**config.mk**
```make
export PLATFORM = asap7
export DESIGN_NAME = ttm4_sequencer
export DESIGN_NICKNAME = d
export VERILOG_FILES = /design/src/rtl/ttm4_pkg.sv /design/src/rtl/ttm4_decode.sv /design/src/rtl/ttm4_sequencer.sv
export SDC_FILE = /design/constraint.sdc
export NUM_CORES = 1
export LEC_CHECK = 0
export ABC_AREA = 1
export BUFFER_PORTS_ARGS = -buffer_cell BUFx2_ASAP7_75t_R
export CAP_MARGIN = 25
export CORE_MARGIN = 1.2
export CORE_UTILIZATION = 57
export CORNER = BC
export CTS_BUF_LIST = BUFx16f_ASAP7_75t_R
export CTS_CLUSTER_SIZE = 8
export DETAILED_ROUTE_END_ITERATION = 7
export PLACE_DENSITY = 0.8
export REMOVE_ABC_BUFFERS = 1
export SETUP_SLACK_MARGIN = 40.0
export SLEW_MARGIN = 20
export SYNTH_ARGS = -nofsm -noshare
export SYNTH_HDL_FRONTEND = slang
export SYNTH_HIERARCHICAL = 1
export SYNTH_MINIMUM_KEEP_SIZE = 0
export SYNTH_SLANG_ARGS = --single-unit
export TNS_END_PERCENT = 100
```
**constraint.sdc**
```tcl
# times in ps, capacitances in fF
create_clock -name CLK -period 360 [get_ports CLK]
set_input_delay 72 -clock CLK [delete_from_list [all_inputs] [get_ports CLK]]
set_output_delay 72 -clock CLK [all_outputs]
set_load 5 [all_outputs]
```
**src/rtl/ttm4_pkg.sv**
```systemverilog
`default_nettype none
// ============================================================================
// Module      : ttm4_pkg
// Description : Shared definitions for the TTM4 control stage: opcode codes,
//               sequencer state encoding, LD/ST nibble select codes, the
//               accumulator write-back selector and the decoder output record.
// Revision    : 1.0 - initial release
// ============================================================================
package ttm4_pkg;

    // Instruction opcodes (ROM_DATA[7:4]); 0x7-0xF are reserved and act as NOP
    localparam logic [3:0] OP_NOP  = 4'h0;
    localparam logic [3:0] OP_LDI  = 4'h1;
    localparam logic [3:0] OP_ADDI = 4'h2;
    localparam logic [3:0] OP_LD   = 4'h3;
    localparam logic [3:0] OP_ST   = 4'h4;
    localparam logic [3:0] OP_JMP  = 4'h5;
    localparam logic [3:0] OP_JNC  = 4'h6;

    // Nibble select codes from imm[1:0]. Codes 2/3 address the O-register
    // nibbles for ST and the I-register nibbles for LD.
    localparam logic [1:0] SEL_JRD = 2'd0;
    localparam logic [1:0] SEL_JRU = 2'd1;
    localparam logic [1:0] SEL_XRD = 2'd2;
    localparam logic [1:0] SEL_XRU = 2'd3;

    typedef enum logic [1:0] {
        ST_FETCH = 2'd0,
        ST_EXEC  = 2'd1,
        ST_NEXT  = 2'd2
    } state_t;

    // What the accumulator/carry pair does at the end of EXEC
    typedef enum logic [2:0] {
        WB_NONE = 3'd0,
        WB_IMM  = 3'd1,
        WB_ADD  = 3'd2,
        WB_LOAD = 3'd3,
        WB_CLRC = 3'd4
    } wb_sel_t;

    // Active-high decode result; the top inverts it into the n* strobes
    typedef struct packed {
        logic       pc_ld;
        logic [3:0] st;    // [0]=JRD [1]=JRU [2]=ORD [3]=ORU
        logic [3:0] out;   // [0]=JRD [1]=JRU [2]=IRD [3]=IRU
        logic       jump;
        wb_sel_t    wb;
    } dec_t;

    // One-hot strobe position for a nibble select code
    function automatic logic [3:0] sel_onehot(input logic [1:0] sel);
        logic [3:0] v;
        case (sel)
            SEL_JRD: v = 4'b0001;
            SEL_JRU: v = 4'b0010;
            SEL_XRD: v = 4'b0100;
            SEL_XRU: v = 4'b1000;
            default: v = 4'b0000;
        endcase
        return v;
    endfunction

endpackage
`default_nettype wire

```
**src/rtl/ttm4_decode.sv**
```systemverilog
`default_nettype none
// ============================================================================
// Module      : ttm4_decode
// Description : Combinational instruction decoder. Maps opcode, nibble select
//               and current carry onto the strobe set, jump-taken flag and
//               accumulator write-back selector.
// Ports       : i_opcode  - instruction opcode [7:4]
//               i_sel     - immediate bits [1:0] (LD/ST nibble select)
//               i_carry   - current C flag (JNC condition)
//               o_dec     - decoded strobes (active high), jump, write-back
// Revision    : 1.0 - initial release
// ============================================================================
module ttm4_decode
    import ttm4_pkg::*;
(
    input  logic [3:0] i_opcode,
    input  logic [1:0] i_sel,
    input  logic       i_carry,
    output dec_t       o_dec
);

    always_comb begin
        o_dec.pc_ld = 1'b0;
        o_dec.st    = 4'b0000;
        o_dec.out   = 4'b0000;
        o_dec.jump  = 1'b0;
        o_dec.wb    = WB_NONE;
        case (i_opcode)
            OP_NOP:  o_dec.wb = WB_NONE;
            OP_LDI:  o_dec.wb = WB_IMM;
            OP_ADDI: o_dec.wb = WB_ADD;
            OP_LD: begin
                o_dec.out = sel_onehot(i_sel);
                o_dec.wb  = WB_LOAD;
            end
            OP_ST:   o_dec.st = sel_onehot(i_sel);
            OP_JMP: begin
                o_dec.pc_ld = 1'b1;
                o_dec.jump  = 1'b1;
                o_dec.wb    = WB_CLRC;
            end
            OP_JNC: begin
                // Carry is cleared whether or not the branch is taken
                o_dec.pc_ld = ~i_carry;
                o_dec.jump  = ~i_carry;
                o_dec.wb    = WB_CLRC;
            end
            default: o_dec.wb = WB_NONE;
        endcase
    end

endmodule
`default_nettype wire

```
**src/rtl/ttm4_sequencer.sv**
```systemverilog
`default_nettype none
// ============================================================================
// Module      : ttm4_sequencer
// Description : TTM4 control stage. Fetches the instruction at the current PC,
//               runs it for STROBE_CYCLES clocks with registered active-low
//               strobes, owns accumulator A and carry C, then pulses nPC_INC
//               (unless a jump was taken) before the next fetch.
// Ports       : CLK, RST (async, active high), RUN, ROM_DATA[7:0],
//               LOADBUS[3:0] in; STOREBUS[3:0] (=A), nPC_INC, nPC_LD,
//               n*_ST / n*_OUT strobes, CARRY, STATE[1:0] out.
// Revision    : 1.0 - initial release
// ============================================================================
module ttm4_sequencer
    import ttm4_pkg::*;
#(
    parameter int STROBE_CYCLES = 1,
    parameter int NIB_W         = 4
) (
    input  logic             CLK,
    input  logic             RST,
    input  logic             RUN,
    input  logic [7:0]       ROM_DATA,
    input  logic [NIB_W-1:0] LOADBUS,
    output logic [NIB_W-1:0] STOREBUS,
    output logic             nPC_INC,
    output logic             nPC_LD,
    output logic             nJRD_ST,
    output logic             nJRU_ST,
    output logic             nORD_ST,
    output logic             nORU_ST,
    output logic             nJRD_OUT,
    output logic             nJRU_OUT,
    output logic             nIRD_OUT,
    output logic             nIRU_OUT,
    output logic             CARRY,
    output logic [1:0]       STATE
);

    localparam logic [3:0] c_CNT_INIT = 4'(STROBE_CYCLES - 1);

    state_t           r_state, w_state_nxt;
    logic [7:0]       r_irq, w_irq_nxt;
    logic [3:0]       r_cnt, w_cnt_nxt;
    logic [NIB_W-1:0] r_a, w_a_nxt;
    logic             r_c, w_c_nxt;
    // {pc_ld, st[3:0], out[3:0]}, active low
    logic [8:0]       r_strb_n, w_strb_n_nxt;
    logic             r_inc_n, w_inc_n_nxt;

    logic [3:0]       w_dec_op;
    logic [1:0]       w_dec_sel;
    dec_t             w_dec;
    logic [8:0]       w_dec_strb_n;
    logic [NIB_W:0]   w_sum;

    // In FETCH the instruction being latched is decoded straight from ROM so
    // the registered strobes are already low in the first EXEC cycle.
    assign w_dec_op  = (r_state == ST_FETCH) ? ROM_DATA[7:4] : r_irq[7:4];
    assign w_dec_sel = (r_state == ST_FETCH) ? ROM_DATA[1:0] : r_irq[1:0];

    ttm4_decode u_decode (
        .i_opcode (w_dec_op),
        .i_sel    (w_dec_sel),
        .i_carry  (r_c),
        .o_dec    (w_dec)
    );

    assign w_dec_strb_n = ~{w_dec.pc_ld, w_dec.st, w_dec.out};
    assign w_sum        = {1'b0, r_a} + {1'b0, r_irq[3:0]};

    always_ff @(posedge CLK or posedge RST) begin
        if (RST) begin
            r_state  <= ST_FETCH;
            r_irq    <= 8'h00;
            r_cnt    <= 4'd0;
            r_a      <= '0;
            r_c      <= 1'b0;
            r_strb_n <= 9'h1FF;
            r_inc_n  <= 1'b1;
        end else begin
            r_state  <= w_state_nxt;
            r_irq    <= w_irq_nxt;
            r_cnt    <= w_cnt_nxt;
            r_a      <= w_a_nxt;
            r_c      <= w_c_nxt;
            r_strb_n <= w_strb_n_nxt;
            r_inc_n  <= w_inc_n_nxt;
        end
    end

    always_comb begin
        w_state_nxt  = r_state;
        w_irq_nxt    = r_irq;
        w_cnt_nxt    = r_cnt;
        w_a_nxt      = r_a;
        w_c_nxt      = r_c;
        w_strb_n_nxt = 9'h1FF;
        w_inc_n_nxt  = 1'b1;
        case (r_state)
            ST_FETCH: begin
                if (RUN) begin
                    w_irq_nxt    = ROM_DATA;
                    w_cnt_nxt    = c_CNT_INIT;
                    w_state_nxt  = ST_EXEC;
                    w_strb_n_nxt = w_dec_strb_n;
                end
            end
            ST_EXEC: begin
                if (r_cnt != 4'd0) begin
                    w_cnt_nxt    = r_cnt - 4'd1;
                    w_strb_n_nxt = w_dec_strb_n;
                end else begin
                    // Last EXEC cycle: commit A/C and schedule the PC step
                    w_state_nxt = ST_NEXT;
                    w_inc_n_nxt = w_dec.jump;
                    case (w_dec.wb)
                        WB_IMM:  w_a_nxt = r_irq[3:0];
                        WB_ADD:  {w_c_nxt, w_a_nxt} = w_sum;
                        WB_LOAD: w_a_nxt = LOADBUS;
                        WB_CLRC: w_c_nxt = 1'b0;
                        default: w_a_nxt = r_a;
                    endcase
                end
            end
            ST_NEXT: w_state_nxt = ST_FETCH;
            default: w_state_nxt = ST_FETCH;
        endcase
    end

    assign STOREBUS = r_a;
    assign CARRY    = r_c;
    assign STATE    = r_state;
    assign nPC_INC  = r_inc_n;
    assign nPC_LD   = r_strb_n[8];
    assign nORU_ST  = r_strb_n[7];
    assign nORD_ST  = r_strb_n[6];
    assign nJRU_ST  = r_strb_n[5];
    assign nJRD_ST  = r_strb_n[4];
    assign nIRU_OUT = r_strb_n[3];
    assign nIRD_OUT = r_strb_n[2];
    assign nJRU_OUT = r_strb_n[1];
    assign nJRD_OUT = r_strb_n[0];

endmodule
`default_nettype wire

```
# Word-level counts from Yosys, hierarchy flattened

Index checks and enable logic that the tools add are counted.

$add $sub $neg: 2
Equality and inequality tests: 17
Mux-type cells: 20
Bitwise operators: 3
Reductions and logical operators: 12

Operator list:

| operator           | number |
|---|---|
| $mux 4             | 5 |
| $mux 9             | 2 |
| $pmux 9 s2         | 1 |
| $pmux 4 s4         | 1 |
| $eq 4x3->1 const B | 3 |
| $pmux 3 s4         | 1 |
| $pmux 4 s3         | 1 |
| $not 9->9          | 1 |
| $reduce_and 3->1   | 3 |
| $eq 4x2->1 const B | 2 |
| $pmux 4 s2         | 1 |
| $eq 3x2->1 const B | 2 |
| $mux 2             | 3 |
| $ne 2x2->1 const B | 3 |
| $add 4x4->5        | 1 |
| $eq 2x1->1 const B | 2 |
| $eq 2x2->1 const B | 2 |
| $eq 4x1->1 const B | 1 |
| $logic_not 2->1    | 2 |
| $pmux 1 s2         | 2 |
| $pmux 2 s2         | 1 |
| $reduce_and 2->1   | 2 |
| $reduce_bool 2->1  | 2 |
| $reduce_bool 4->1  | 1 |
| 7 further kinds    | 9 |

Bits in registers: 29
Bits of input ports: 15
Output and inout bits: 17
Word-level logic and storage cells: 61

# Depth between registers and ports, before layout

Gate-level depths: netlist (run 1).

Depth in word-level cells: 8
Gate-level depth with buffers: 14

# Cells and area by module

The synthesis (run 1) kept the hierarchy.

By module, submodules not included:

| module         | times used | cells each | area an instance (um^2) |
|---|---|---|---|
| ttm4_sequencer | 1          | 173        | 24.567 |
| ttm4_decode    | 1          | 31         | 3.426 |

# Worst setup path after synthesis (run 1)

OpenSTA, ideal clock, no wires.

Kind: register -> register
From: register r_state[0] (netlist: STATE[0])
To: register r_a[0] (netlist: STOREBUS[0])
Setup time: 15.3 ps
Data arrival time: 269.9 ps
Required time: 344.7 ps
Setup slack: 74.8 ps
Stages on the path, launching flop included: 15
Buffers on the path: 1
Clock period less this slack: 285.2 ps
Path through: DFFASRHQNx1 -> AND2x2 -> BUFx2 -> NOR2x1 -> AO21x1 -> INVx3 -> NOR2x2 -> NAND3x1 -> NAND2x1 -> NOR2x1 -> NAND2x1 -> INVx2 -> AND3x1 -> NOR2x1 -> OAI21x1

RTL lines:

| element                  | line                 | source |
|---|---|---|
| start: declaration       | ttm4_sequencer.sv:41 | `state_t r_state, w_state_nxt;` |
| start signal: assignment | ttm4_sequencer.sv:81 | `r_state <= w_state_nxt;` |
| end signal: assignment   | ttm4_sequencer.sv:84 | `r_a <= w_a_nxt;` |
| end: declaration         | ttm4_sequencer.sv:44 | `logic [NIB_W-1:0] r_a, w_a_nxt;` |

==> results of run 1 <==
==> path summary, 6_finish.rpt <==
path	endpoint	start	slack [ps]	cells after the start
min in group asynchronous	STOREBUS[2]	RST	84	2
worst min-delay path	r_cnt[3]	r_cnt[3]	42	1
max in group asynchronous	r_cnt[2]	RST	210	3
worst max register to register	STOREBUS[0]	STATE[0]	69	13
worst max-delay path	STOREBUS[0]	STATE[0]	69	13
worst min register to register	r_cnt[3]	r_cnt[3]	42	1
==> cells by family (layout without fill, tap and decap cells) <==
group | count (synthesis) | count (layout) | synth area share
AND/OR/NAND/NOR | 93 | 93 | 0.354
buffers and inverters | 41 | 73 | 0.0875
AO/OA/AOI/OAI | 37 | 37 | 0.146
flip-flops | 29 | 29 | 0.393
XOR/XNOR | 2 | 2 | 0.0115
adder cells (fa/ha/maj) | 1 | 1 | 0.00729
other | 1 | 29 | 0.00156
==> metal layers <==
metal,up-vias,share of wire,GRT usage
M1,711,-,-
M3,67,0.50,0.136
M5,0,0.036,0.0236
M6,0,0,0
M2,945,0.39,0.137
M7,-,0,0
M4,18,0.071,0.0255
==> worst register-to-register path: cells and delay by family, from the launching register on <==
kind / cells / stage delay, ps
and+or+nand+nor: 9 / 158
DFF: 1 / 49
AOI/OAI and AO/OA: 2 / 40
buffers and inverters: 2 / 30
==> flip-flops by register name (all words and copies together), names as in the netlist <==
| name | count |
|---|---|
| STATE | 2 |
| r_cnt | 4 |
| nPC_INC | 1 |
| CARRY | 1 |
| r_strb_n | 9 |
| r_irq | 8 |
| STOREBUS | 4 |
==> where the power goes <==
part	switching, uW	internal (uW)	leakage [uW]	total, uW
logic	382	217	0.0131	599
registers	56.8	178	0.00350	235
clock network	53.3	127	0.00168	181
==> stage by stage <==
stage | std cells | area, sq um | util | worst slack (ps)
2_1_floorplan | 224 | 28.4 | - | 74.5
3_3_place_gp | 307 | 32.3 | 0.692 | 78.1
3_5_place_dp | 307 | 32.3 | 0.692 | 72.1
4_1_cts | 314 | 34.0 | 0.728 | 70.9
5_1_grt | 314 | 34.0 | 0.728 | 57.4
6_report | 314 | 34.0 | 0.728 | 69.3
==> layout make-up <==
cell class / count / area [sq um]
clock buffers: 5 / 1.60
repair buffers: 33 / 2.43
well taps: 50 / 1.46
flip-flops and latches: 29 / 11.0
inverters: 33 / 1.60
fillers: 265 / 12.7
multi-input cells: 133 / 14.5
clock inverters: 2 / 0.102
tie cells: 29 / 1.27
==> layout by cell type (no fill, tap or decap) <==
master	n
AND2x2_ASAP7_75t_R	6
AND3x1_ASAP7_75t_R	3
AND3x4_ASAP7_75t_R	1
AO21x1_ASAP7_75t_R	9
AOI21x1_ASAP7_75t_R	6
AOI221x1_ASAP7_75t_R	1
AOI22x1_ASAP7_75t_R	1
BUFx16f_ASAP7_75t_R	5
BUFx2_ASAP7_75t_R	31
BUFx3_ASAP7_75t_R	2
DFFASRHQNx1_ASAP7_75t_R	29
FAx1_ASAP7_75t_R	1
INVx1_ASAP7_75t_R	29
INVx2_ASAP7_75t_R	3
INVx3_ASAP7_75t_R	1
INVx4_ASAP7_75t_R	1
INVx5_ASAP7_75t_R	1
NAND2x1_ASAP7_75t_R	30
NAND2x2_ASAP7_75t_R	12
NAND3x1_ASAP7_75t_R	2
NAND3x2_ASAP7_75t_R	1
NOR2x1_ASAP7_75t_R	26
NOR2x2_ASAP7_75t_R	5
NOR3x1_ASAP7_75t_R	4
OA21x2_ASAP7_75t_R	10
OAI21x1_ASAP7_75t_R	8
OAI22x1_ASAP7_75t_R	2
OR2x2_ASAP7_75t_R	2
OR4x1_ASAP7_75t_R	1
TIEHIx1_ASAP7_75t_R	29
XNOR2x2_ASAP7_75t_R	1
XOR2x2_ASAP7_75t_R	1
==> summary.log, run 1 <==
[outcome] outcome completed
[clocking] number of sinks on the clock net 29
[setup_path] cells along the critical path AND2x2 -> NOR2x1 -> AO21x1 -> INVx4 -> NOR2x2 -> NAND2x1 -> NAND2x1 -> NOR2x1 -> NAND2x1 -> INVx2 -> AND3x1 -> NOR2x1 -> OAI21x1
[logic_synthesis] Unique masters post-synth 32
[layout] fraction of final layout cells sized beyond drive strength 1 0.314
[setup_path] CP Launch Type flip-flop
[setup_path] Req. time, crit path 376 ps
[drt] violation count after the first detailed-route iteration 11
[sta] final worst clock skew 2.66 ps
[logic_synthesis] most instantiated flip-flop cell in the synthesis netlist DFFASRHQNx1_ASAP7_75t_R
[layout] layout net count 280
[sta] Max Freq 3440 MHz
[sta] post-route clock period utilization 0.807
[logic_synthesis] Synth Register Bits 29
[clocking] clock root cell BUFx16f_ASAP7_75t_R
[logic_synthesis] cell count after synthesis 204
[sta] sum of negative setup slack 0 ps
[logic_synthesis] post-synthesis cell type with the largest combined area DFFASRHQNx1_ASAP7_75t_R
[logic_synthesis] Yosys top cell area share 0.393
[pwr] PD cells 29800 nW/um^2
[logic_synthesis] Yosys warnings 33
[floorplan] Die Ht 9.41 um
[sta] endpoints failing hold 0
[sta] number of pins exceeding their max-slew limit in the final report 0
[drt] routed via count 1741
[grt] GRT Residual Overflow 0
[grt] first-pass GRT wire length 752 um
[clocking] H-tree level count 2
[drt] average routed wire per standard cell 1.40 um
[clocking] clock tree from TritonCTS built
[setup_path] critical path arrival 306 ps
[layout] signed area change from the synthesized netlist to the final layout 21.4%
[floorplan] DIE AREA 88.5 sq um
[clocking] total setup buffers inserted after CTS 0
[setup_path] Critical Path Sink Type flip-flop
[clocking] hold-fix buffer count after cts 0
[setup_path] crit-path leading delay family simple AND/OR/NAND/NOR gates
[sta] shortest clock period the worst path allows after layout 291 ps
[logic_synthesis] average cell area after synthesis 0.137 sq um
[pwr] IR drop worst, VDD 6.52 mV
[grt] total routing usage reported by global routing 0.0662
[logic_synthesis] biggest area contributors in the synthesized netlist DFFASRHQNx1_ASAP7_75t_R, NAND2x1_ASAP7_75t_R, NOR2x1_ASAP7_75t_R, NAND2x2_ASAP7_75t_R, INVx1_ASAP7_75t_R
[drt] DRT M2 WL 171 um
[floorplan] Floorplan Core Area 46.7 sq um
[sta] hold slack final 42.5 ps
[setup_path] slowest library cell on the worst path DFFASRHQNx1_ASAP7_75t_R
[drt] post-detailed-route via-to-cell ratio 5.54
[clocking] clk buf depth 2
[job] Max-cap violations 0
[setup_path] Max FO, Critical Path 13
[logic_synthesis] most frequently used cell type in the post-synthesis netlist NAND2x1_ASAP7_75t_R
[drt] M4 wire length 31 um
[drt] total wire length 439 um
[placed_design] dpl hpwl 352 um
[drt] number of design rule violations left after detail routing 0
[pwr] post-route total power 1010 uW
[logic_synthesis] Post-synth top cells NAND2x1_ASAP7_75t_R, DFFASRHQNx1_ASAP7_75t_R, INVx1_ASAP7_75t_R
[clocking] clock latency on the worst-skew pair 31 ps
[setup_path] type of the worst setup path reg2reg
[grt] number of global-route vias before repair 1752
[drt] drt pass-1 iters 3
[logic_synthesis] share of async-settable or async-resettable flops after synthesis 1.00
[drt] wire length on M3 219 um
[pwr] Static Leak 0.0183 uW
[clocking] number of clock buffers inserted by TritonCTS 5
[sta] unrepaired setup endpoints after global routing false
[clocking] Reg clk slew, reported paths 7 ps
[placed_design] RD Place Congestion 0.499
[layout] count of antenna diodes in the layout 0
[placed_design] # port buffers 31
[clocking] Resized Gates After CTS 0
[drt] post-route ant nets 0
[floorplan] top-level I/O count 32
[setup_path] number of buffer and inverter stages on the critical path 2
[sta] Slew headroom 0.483
[sta] slew of the pin with the lowest slew margin 165 ps
[logic_synthesis] share of synthesized area occupied by flip-flops and latches 0.393
[sta] setup-violating endpoint count in the final report 0
[floorplan] number of placement rows 25
[logic_synthesis] Cell Area, Synth 28.0 sq um
[hold_path] worst hold path class reg2reg
[floorplan] width of the die 9.41 um
[floorplan] effective utilization at floorplan 0.600
[setup_path] Max stage delay on crit path 49 ps
[grt] maximum number of pins on one net before global-route repair 24
No activity file was read; power rests on OpenSTA's default activity.
==> run 2: changes to the inputs <==
- ABC_AREA: 1 -> 0
- clock period: 360 -> 286 ps (I/O delays scaled with it)
==> summary.log, run 2 <==
[outcome] outcome completed [unchanged]
[sta] slew of the pin with the lowest slew margin 145 ps [was 165 ps]
[floorplan] Floorplan Core Area 43.0 sq um [was 46.7 sq um]
[drt] violation count after the first detailed-route iteration 32 [was 11]
[hold_path] worst hold path class reg2reg [unchanged]
[sta] Max Freq 4060 MHz [was 3440 MHz]
[logic_synthesis] biggest area contributors in the synthesized netlist DFFASRHQNx1_ASAP7_75t_R, NAND2x1_ASAP7_75t_R, OA21x2_ASAP7_75t_R, INVx1_ASAP7_75t_R, AND3x1_ASAP7_75t_R [was DFFASRHQNx1_ASAP7_75t_R, NAND2x1_ASAP7_75t_R, NOR2x1_ASAP7_75t_R, NAND2x2_ASAP7_75t_R, INVx1_ASAP7_75t_R]
[sta] number of pins exceeding their max-slew limit in the final report 0 [unchanged]
[pwr] IR drop worst, VDD 5.20 mV [was 6.52 mV]
[logic_synthesis] Cell Area, Synth 25.8 sq um [was 28.0 sq um]
[drt] post-route ant nets 0 [unchanged]
[clocking] hold-fix buffer count after cts 0 [unchanged]
[grt] total routing usage reported by global routing 0.0716 [was 0.0662]
[clocking] clk buf depth 2 [unchanged]
[layout] signed area change from the synthesized netlist to the final layout 25.4% [was 21.4%]
[pwr] Static Leak 0.0182 uW [was 0.0183 uW]
[setup_path] R2R setup slack 40 ps [was 69 ps]
[setup_path] type of the worst setup path reg2reg [unchanged]
[layout] register bank with the most flops r_strb_n [unchanged]
[grt] number of global-route vias before repair 1750 [was 1752]
[drt] wire length on M3 247 um [was 219 um]
[drt] routed via count 1880 [was 1741]
[clocking] clock tree from TritonCTS built [unchanged]
[logic_synthesis] Post-synth top cells NAND2x1_ASAP7_75t_R, DFFASRHQNx1_ASAP7_75t_R, INVx1_ASAP7_75t_R [unchanged]
[clocking] H-tree level count 2 [unchanged]
[layout] Finished Core Util 0.752 [was 0.728]
[drt] DRT M2 WL 172 um [was 171 um]
[logic_synthesis] cell count after synthesis 196 [was 204]
[clocking] Reg clk slew, reported paths 7 ps [about the same]
[layout] max FFs per register 9 [unchanged]
[sta] shortest clock period the worst path allows after layout 246 ps [was 291 ps]
[floorplan] top-level I/O count 32 [unchanged]
[sta] final worst clock skew 1.92 ps [was 2.66 ps]
[drt] number of design rule violations left after detail routing 0 [unchanged]
[placed_design] RD Place Congestion 0.544 [was 0.499]
[logic_synthesis] Unique masters post-synth 33 [was 32]
[sta] setup-violating endpoint count in the final report 0 [unchanged]
[setup_path] critical path arrival 262 ps [was 306 ps]
[floorplan] Die Ht 9.13 um [was 9.41 um]
[floorplan] DIE AREA 83.3 sq um [was 88.5 sq um]
[job] Max-cap violations 0 [unchanged]
[drt] M4 wire length 42 um [was 31 um]
[logic_synthesis] Yosys warnings 33 [unchanged]
[sta] post-route clock period utilization 0.862 [was 0.807]
[setup_path] Req. time, crit path 302 ps [was 376 ps]
[clocking] number of clock buffers inserted by TritonCTS 5 [unchanged]
[drt] post-detailed-route via-to-cell ratio 6.12 [was 5.54]
[layout] fraction of final layout cells sized beyond drive strength 1 0.398 [was 0.314]
[drt] total wire length 479 um [was 439 um]
[sta] worst path setup slack after routing 39.5 ps [was 69.3 ps]
[layout] count of antenna diodes in the layout 0 [unchanged]
[setup_path] Max FO, Critical Path 8 [was 13]
[sta] unrepaired setup endpoints after global routing true [was false]
[layout] largest registers ranked by flip-flop count r_strb_n (9), r_irq (8) [unchanged]
[logic_synthesis] Synth Register Bits 29 [unchanged]
[logic_synthesis] share of async-settable or async-resettable flops after synthesis 1.00 [unchanged]
[grt] first-pass GRT wire length 797 um [was 752 um]
[drt] drt pass-1 iters 4 [was 3]
[drt] average routed wire per standard cell 1.56 um [was 1.40 um]
[setup_path] Critical Path Sink Type flip-flop [unchanged]
[floorplan] width of the die 9.13 um [was 9.41 um]
[clocking] clock latency on the worst-skew pair 31 ps [about the same]
[placed_design] # port buffers 31 [unchanged]
[floorplan] effective utilization at floorplan 0.599 [was 0.600]
[layout] leading cell types in the layout, fill and taps excluded BUFx2_ASAP7_75t_R, DFFASRHQNx1_ASAP7_75t_R, TIEHIx1_ASAP7_75t_R, NAND2x1_ASAP7_75t_R, INVx1_ASAP7_75t_R [was BUFx2_ASAP7_75t_R, NAND2x1_ASAP7_75t_R, DFFASRHQNx1_ASAP7_75t_R, TIEHIx1_ASAP7_75t_R, INVx1_ASAP7_75t_R]
[sta] Slew headroom 0.546 [was 0.483]
[floorplan] number of placement rows 24 [was 25]
[layout] layout net count 276 [was 280]
[layout] most common cell after layout, fill and taps aside BUFx2_ASAP7_75t_R [unchanged]
[placed_design] dpl hpwl 354 um [was 352 um]
[grt] maximum number of pins on one net before global-route repair 21 [was 24]
[logic_synthesis] average cell area after synthesis 0.132 sq um [was 0.137 sq um]
[placed_design] setup slack after placement 24.5 ps [was 72.1 ps]
[sta] hold slack final 40.2 ps [was 42.5 ps]
[logic_synthesis] share of synthesized area occupied by flip-flops and latches 0.426 [was 0.393]
[logic_synthesis] post-synthesis cell type with the largest combined area DFFASRHQNx1_ASAP7_75t_R [unchanged]
[layout] filler instances 225 [was 265]
[pwr] PD cells 22700 nW/um^2 [was 29800 nW/um^2]
[setup_path] CP Launch Type flip-flop [unchanged]
[sta] sum of negative setup slack 0 ps [unchanged]
[logic_synthesis] Yosys top cell area share 0.426 [was 0.393]
[clocking] clock root cell BUFx16f_ASAP7_75t_R [unchanged]
[grt] GRT Residual Overflow 0 [unchanged]
[logic_synthesis] most frequently used cell type in the post-synthesis netlist NAND2x1_ASAP7_75t_R [unchanged]
[clocking] number of sinks on the clock net 29 [unchanged]
[sta] endpoints failing hold 0 [unchanged]
[logic_synthesis] most instantiated flip-flop cell in the synthesis netlist DFFASRHQNx1_ASAP7_75t_R [unchanged]
run 2: cell count changes after synthesis, moves of 3 or more:
cell | previous run | this run
NOR2x1_ASAP7_75t_R | 26 | 3
OA21x2_ASAP7_75t_R | 10 | 22
NAND2x2_ASAP7_75t_R | 12 | 1
AND3x1_ASAP7_75t_R | 3 | 11
NOR2x2_ASAP7_75t_R | 5 | 0
OAI21x1_ASAP7_75t_R | 8 | 3
AND3x2_ASAP7_75t_R | 0 | 4
NOR3x1_ASAP7_75t_R | 4 | 0
OA211x2_ASAP7_75t_R | 0 | 4
AND2x2_ASAP7_75t_R | 6 | 9
AO32x1_ASAP7_75t_R | 0 | 3
AOI21x1_ASAP7_75t_R | 6 | 3
OR3x1_ASAP7_75t_R | 0 | 3
run 2: layout make-up:
type,instances,area [sq um],area share
Tap cell,48,1.40,0.0433
Timing Repair Buffer,40,3.11,0.0960
Inverter,31,1.44,0.0446
Clock buffer,5,1.60,0.0496
Sequential cell,29,11.0,0.340
Multi-Input combinational cell,124,12.5,0.386
Tie cell,29,1.27,0.0392
Clock inverter,1,0.0583,0.00180
run 2: path summary, 6_finish.rpt:
path,from,end,cells past startpoint
worst max-delay path,STATE[0],STOREBUS[1],11
worst min-delay path,CARRY,CARRY,1
worst max register to register,STATE[0],STOREBUS[1],11
worst min register to register,CARRY,CARRY,1
max in group asynchronous,RST,r_irq[2],3
min in group asynchronous,RST,r_cnt[0],2
run 2: what timing repair did:
| item | 4_1_cts | 5_1_grt |
|---|---|---|
| setup buffers | 1 | 4 |
| setup endpoints to repair | 4 | 4 |
| gates resized for setup | 5 | 3 |
| pin swaps | 1 | 2 |
run 2: metrics by stage:
step,std cells,instance area (sq um),power (uW)
6_report,307,32.4,735
5_1_grt,307,32.4,756
4_1_cts,303,31.9,728
3_5_place_dp,296,30.0,497
3_3_place_gp,296,30.0,495
2_1_floorplan,213,26.0,447
run 2: routing by layer:
| metal | share of wire | vias up | GRT usage |
|---|---|---|---|
| M3 | 0.52 | 113 | 0.144 |
| M4 | 0.088 | 25 | 0.0281 |
| M5 | 0.035 | 0 | 0.0227 |
| M6 | 0 | 0 | 0 |
| M2 | 0.36 | 1009 | 0.153 |
| M7 | 0 | - | 0 |
| M1 | - | 733 | - |
run 2: power breakdown:
group          total, uW  switching [uW]  internal (uW)
registers            214            43.2            170
logic                295             150            145
clock network        226            66.3            160
total                735             260            475
run 2: critical path, stage by stage, from the launching register on:
cell                     delay (ps)
DFFASRHQNx1_ASAP7_75t_R          48
NAND2x2_ASAP7_75t_R              18
BUFx6f_ASAP7_75t_R               18
NAND2x1_ASAP7_75t_R               7
OA21x2_ASAP7_75t_R               20
INVx2_ASAP7_75t_R                 7
OA211x2_ASAP7_75t_R              31
INVx3_ASAP7_75t_R                10
OA21x2_ASAP7_75t_R               22
AND2x4_ASAP7_75t_R               16
OA211x2_ASAP7_75t_R              19
AO21x2_ASAP7_75t_R               12
run 2: cell families after synthesis:
family                     Yosys count  synth area share
and+or+nand+nor                     70             0.248
xor gates and xnor gates             1           0.00622
DFF                                 29             0.426
AOI/OAI and AO/OA                   51             0.213
buffers and inverters               42            0.0927
adders and majority gates            2            0.0130
other                                1           0.00170
==> run 3: changes to the inputs <==
- CELL_PAD_IN_SITES_DETAIL_PLACEMENT: default -> 1
- CELL_PAD_IN_SITES_GLOBAL_PLACEMENT: default -> 1
- CORE_UTILIZATION: 57 -> 45
- TNS_END_PERCENT: 100 -> default
==> summary.log, run 3 (synthesis gave the netlist of run 2 again) <==
[clocking] clk buf depth 2 [unchanged]
[sta] final worst clock skew 2.55 ps [was 1.92 ps]
[sta] post-route clock period utilization 0.855 [was 0.862]
[outcome] outcome completed [unchanged]
[drt] DRT M2 WL 193 um [was 172 um]
[drt] routed via count 1817 [was 1880]
[drt] wire length on M3 251 um [was 247 um]
[job] Max-cap violations 0 [unchanged]
[layout] layout net count 272 [was 276]
[grt] total routing usage reported by global routing 0.0654 [was 0.0716]
[grt] maximum number of pins on one net before global-route repair 21 [unchanged]
[floorplan] effective utilization at floorplan 0.471 [was 0.599]
[floorplan] Floorplan Core Area 54.7 sq um [was 43.0 sq um]
[clocking] Reg clk slew, reported paths 8 ps [was 7 ps]
[sta] shortest clock period the worst path allows after layout 244 ps [was 246 ps]
[sta] slew of the pin with the lowest slew margin 144 ps [was 145 ps]
[clocking] H-tree level count 2 [unchanged]
[setup_path] type of the worst setup path reg2reg [unchanged]
[pwr] PD cells 22700 nW/um^2 [about the same]
[layout] largest registers ranked by flip-flop count r_strb_n (9), r_irq (8) [unchanged]
[drt] M4 wire length 28 um [was 42 um]
[pwr] Static Leak 0.0177 uW [was 0.0182 uW]
[drt] violation count after the first detailed-route iteration 18 [was 32]
[floorplan] number of placement rows 27 [was 24]
[floorplan] top-level I/O count 32 [unchanged]
[layout] signed area change from the synthesized netlist to the final layout 24.4% [was 25.4%]
[grt] GRT Residual Overflow 0 [unchanged]
[placed_design] dpl hpwl 381 um [was 354 um]
[setup_path] critical path arrival 261 ps [was 262 ps]
[sta] number of pins exceeding their max-slew limit in the final report 0 [unchanged]
[clocking] number of clock buffers inserted by TritonCTS 5 [unchanged]
[sta] Slew headroom 0.550 [was 0.546]
[drt] drt pass-1 iters 3 [was 4]
[clocking] clock root cell BUFx16f_ASAP7_75t_R [unchanged]
[setup_path] Critical Path Sink Type flip-flop [unchanged]
[drt] average routed wire per standard cell 1.58 um [was 1.56 um]
[layout] filler instances 427 [was 225]
[sta] endpoints failing hold 0 [unchanged]
[clocking] clock tree from TritonCTS built [unchanged]
[drt] total wire length 491 um [was 479 um]
[layout] multi-input logic area 12.4 sq um [was 12.5 sq um]
[clocking] clock latency on the worst-skew pair 31 ps [about the same]
[floorplan] DIE AREA 99.4 sq um [was 83.3 sq um]
[clocking] number of sinks on the clock net 29 [unchanged]
[setup_path] Max FO, Critical Path 9 [was 8]
[layout] leading cell types in the layout, fill and taps excluded BUFx2_ASAP7_75t_R, DFFASRHQNx1_ASAP7_75t_R, TIEHIx1_ASAP7_75t_R, NAND2x1_ASAP7_75t_R, INVx1_ASAP7_75t_R [unchanged]
[floorplan] width of the die 9.97 um [was 9.13 um]
[sta] setup-violating endpoint count in the final report 0 [unchanged]
[placed_design] # port buffers 31 [unchanged]
[drt] number of design rule violations left after detail routing 0 [unchanged]
[grt] first-pass GRT wire length 825 um [was 797 um]
[layout] most common cell after layout, fill and taps aside BUFx2_ASAP7_75t_R [unchanged]
[layout] count of antenna diodes in the layout 0 [unchanged]
[layout] Finished Core Util 0.586 [was 0.752]
[hold_path] worst hold path class reg2reg [unchanged]
[clocking] hold-fix buffer count after cts 0 [unchanged]
[floorplan] Die Ht 9.97 um [was 9.13 um]
[drt] post-route ant nets 0 [unchanged]
[sta] unrepaired setup endpoints after global routing true [unchanged]
[placed_design] RD Place Congestion 0.529 [was 0.544]
[pwr] IR drop worst, VDD 4.93 mV [was 5.20 mV]
[layout] area taken by flip-flops and latches 11.0 sq um [unchanged]
[grt] number of global-route vias before repair 1844 [was 1750]
[layout] fraction of final layout cells sized beyond drive strength 1 0.383 [was 0.398]
[setup_path] Req. time, crit path 302 ps [about the same]
[sta] Max Freq 4090 MHz [was 4060 MHz]
[layout] register bank with the most flops r_strb_n [unchanged]
[layout] max FFs per register 9 [unchanged]
[sta] sum of negative setup slack 0 ps [unchanged]
[setup_path] CP Launch Type flip-flop [unchanged]
[drt] post-detailed-route via-to-cell ratio 5.86 [was 6.12]
[run 3: cell count changes in the layout (fill, tap and decap cells not counted), sizes merged]
cell  change
INV       +1
BUF       -4
[run 3: through the flow]
stage,std cells,hold WS [ps],setup slack (ps),area (sq um),total power [uW]
after floorplan,213,37.2,18.3,26.0,447
after global placement,301,38.2,28.0,30.1,495
after detailed placement,301,40.2,23.7,30.1,498
after CTS,310,40.4,44.0,32.1,732
after global routing,310,40.3,35.6,32.1,754
final,310,40.1,41.6,32.1,729
[run 3: final timing paths]
| path | from | endpoint | slack (ps) | cells after the start |
|---|---|---|---|---|
| max in group asynchronous | RST | r_irq[2] | 156 | 3 |
| setup / recovery | STATE[0] | STOREBUS[0] | 42 | 11 |
| hold / removal | CARRY | CARRY | 40 | 1 |
| setup reg to reg | STATE[0] | STOREBUS[0] | 42 | 11 |
| min in group asynchronous | RST | r_cnt[3] | 61 | 2 |
| hold reg to reg | CARRY | CARRY | 40 | 1 |
[run 3: final cells by class]
cell class / count / share of cell area
tap: 54 / 0.0491
clock inverter: 2 / 0.00318
timing repair buffer: 36 / 0.0841
sequential: 29 / 0.343
tie: 29 / 0.0395
multi-input combinational: 124 / 0.387
inverter: 31 / 0.0441
clock buffer: 5 / 0.0500
[run 3: routing by layer]
layer  share of wire  track usage
M6                 0            0
M7                 0            0
M4             0.057       0.0245
M5             0.035       0.0225
M2              0.39        0.132
M3              0.51        0.138
[run 3: report_power, final]
group | internal (uW) | switching, uW | total [uW]
clock network | 160 | 69.2 | 230
registers | 170 | 42.9 | 213
logic | 139 | 148 | 287
total | 469 | 260 | 729
[run 3: worst max-delay path: stages (launching register included)]
cell                     delay (ps)
DFFASRHQNx1_ASAP7_75t_R          48
NAND2x2_ASAP7_75t_R              18
NAND2x1_ASAP7_75t_R              11
OA21x2_ASAP7_75t_R               21
INVx2_ASAP7_75t_R                 8
AND2x2_ASAP7_75t_R               15
OA211x2_ASAP7_75t_R              24
INVx2_ASAP7_75t_R                12
AND3x1_ASAP7_75t_R               26
AND2x2_ASAP7_75t_R               18
OA21x2_ASAP7_75t_R               15
AO21x2_ASAP7_75t_R               12
[run 3: timing repair]
action | in CTS | in global routing
setup buffers | 2 | 0
pin swaps | 2 | 1
hold endpoints to repair | 0 | 0
resized for setup | 2 | 1
setup endpoints to repair | 4 | 3
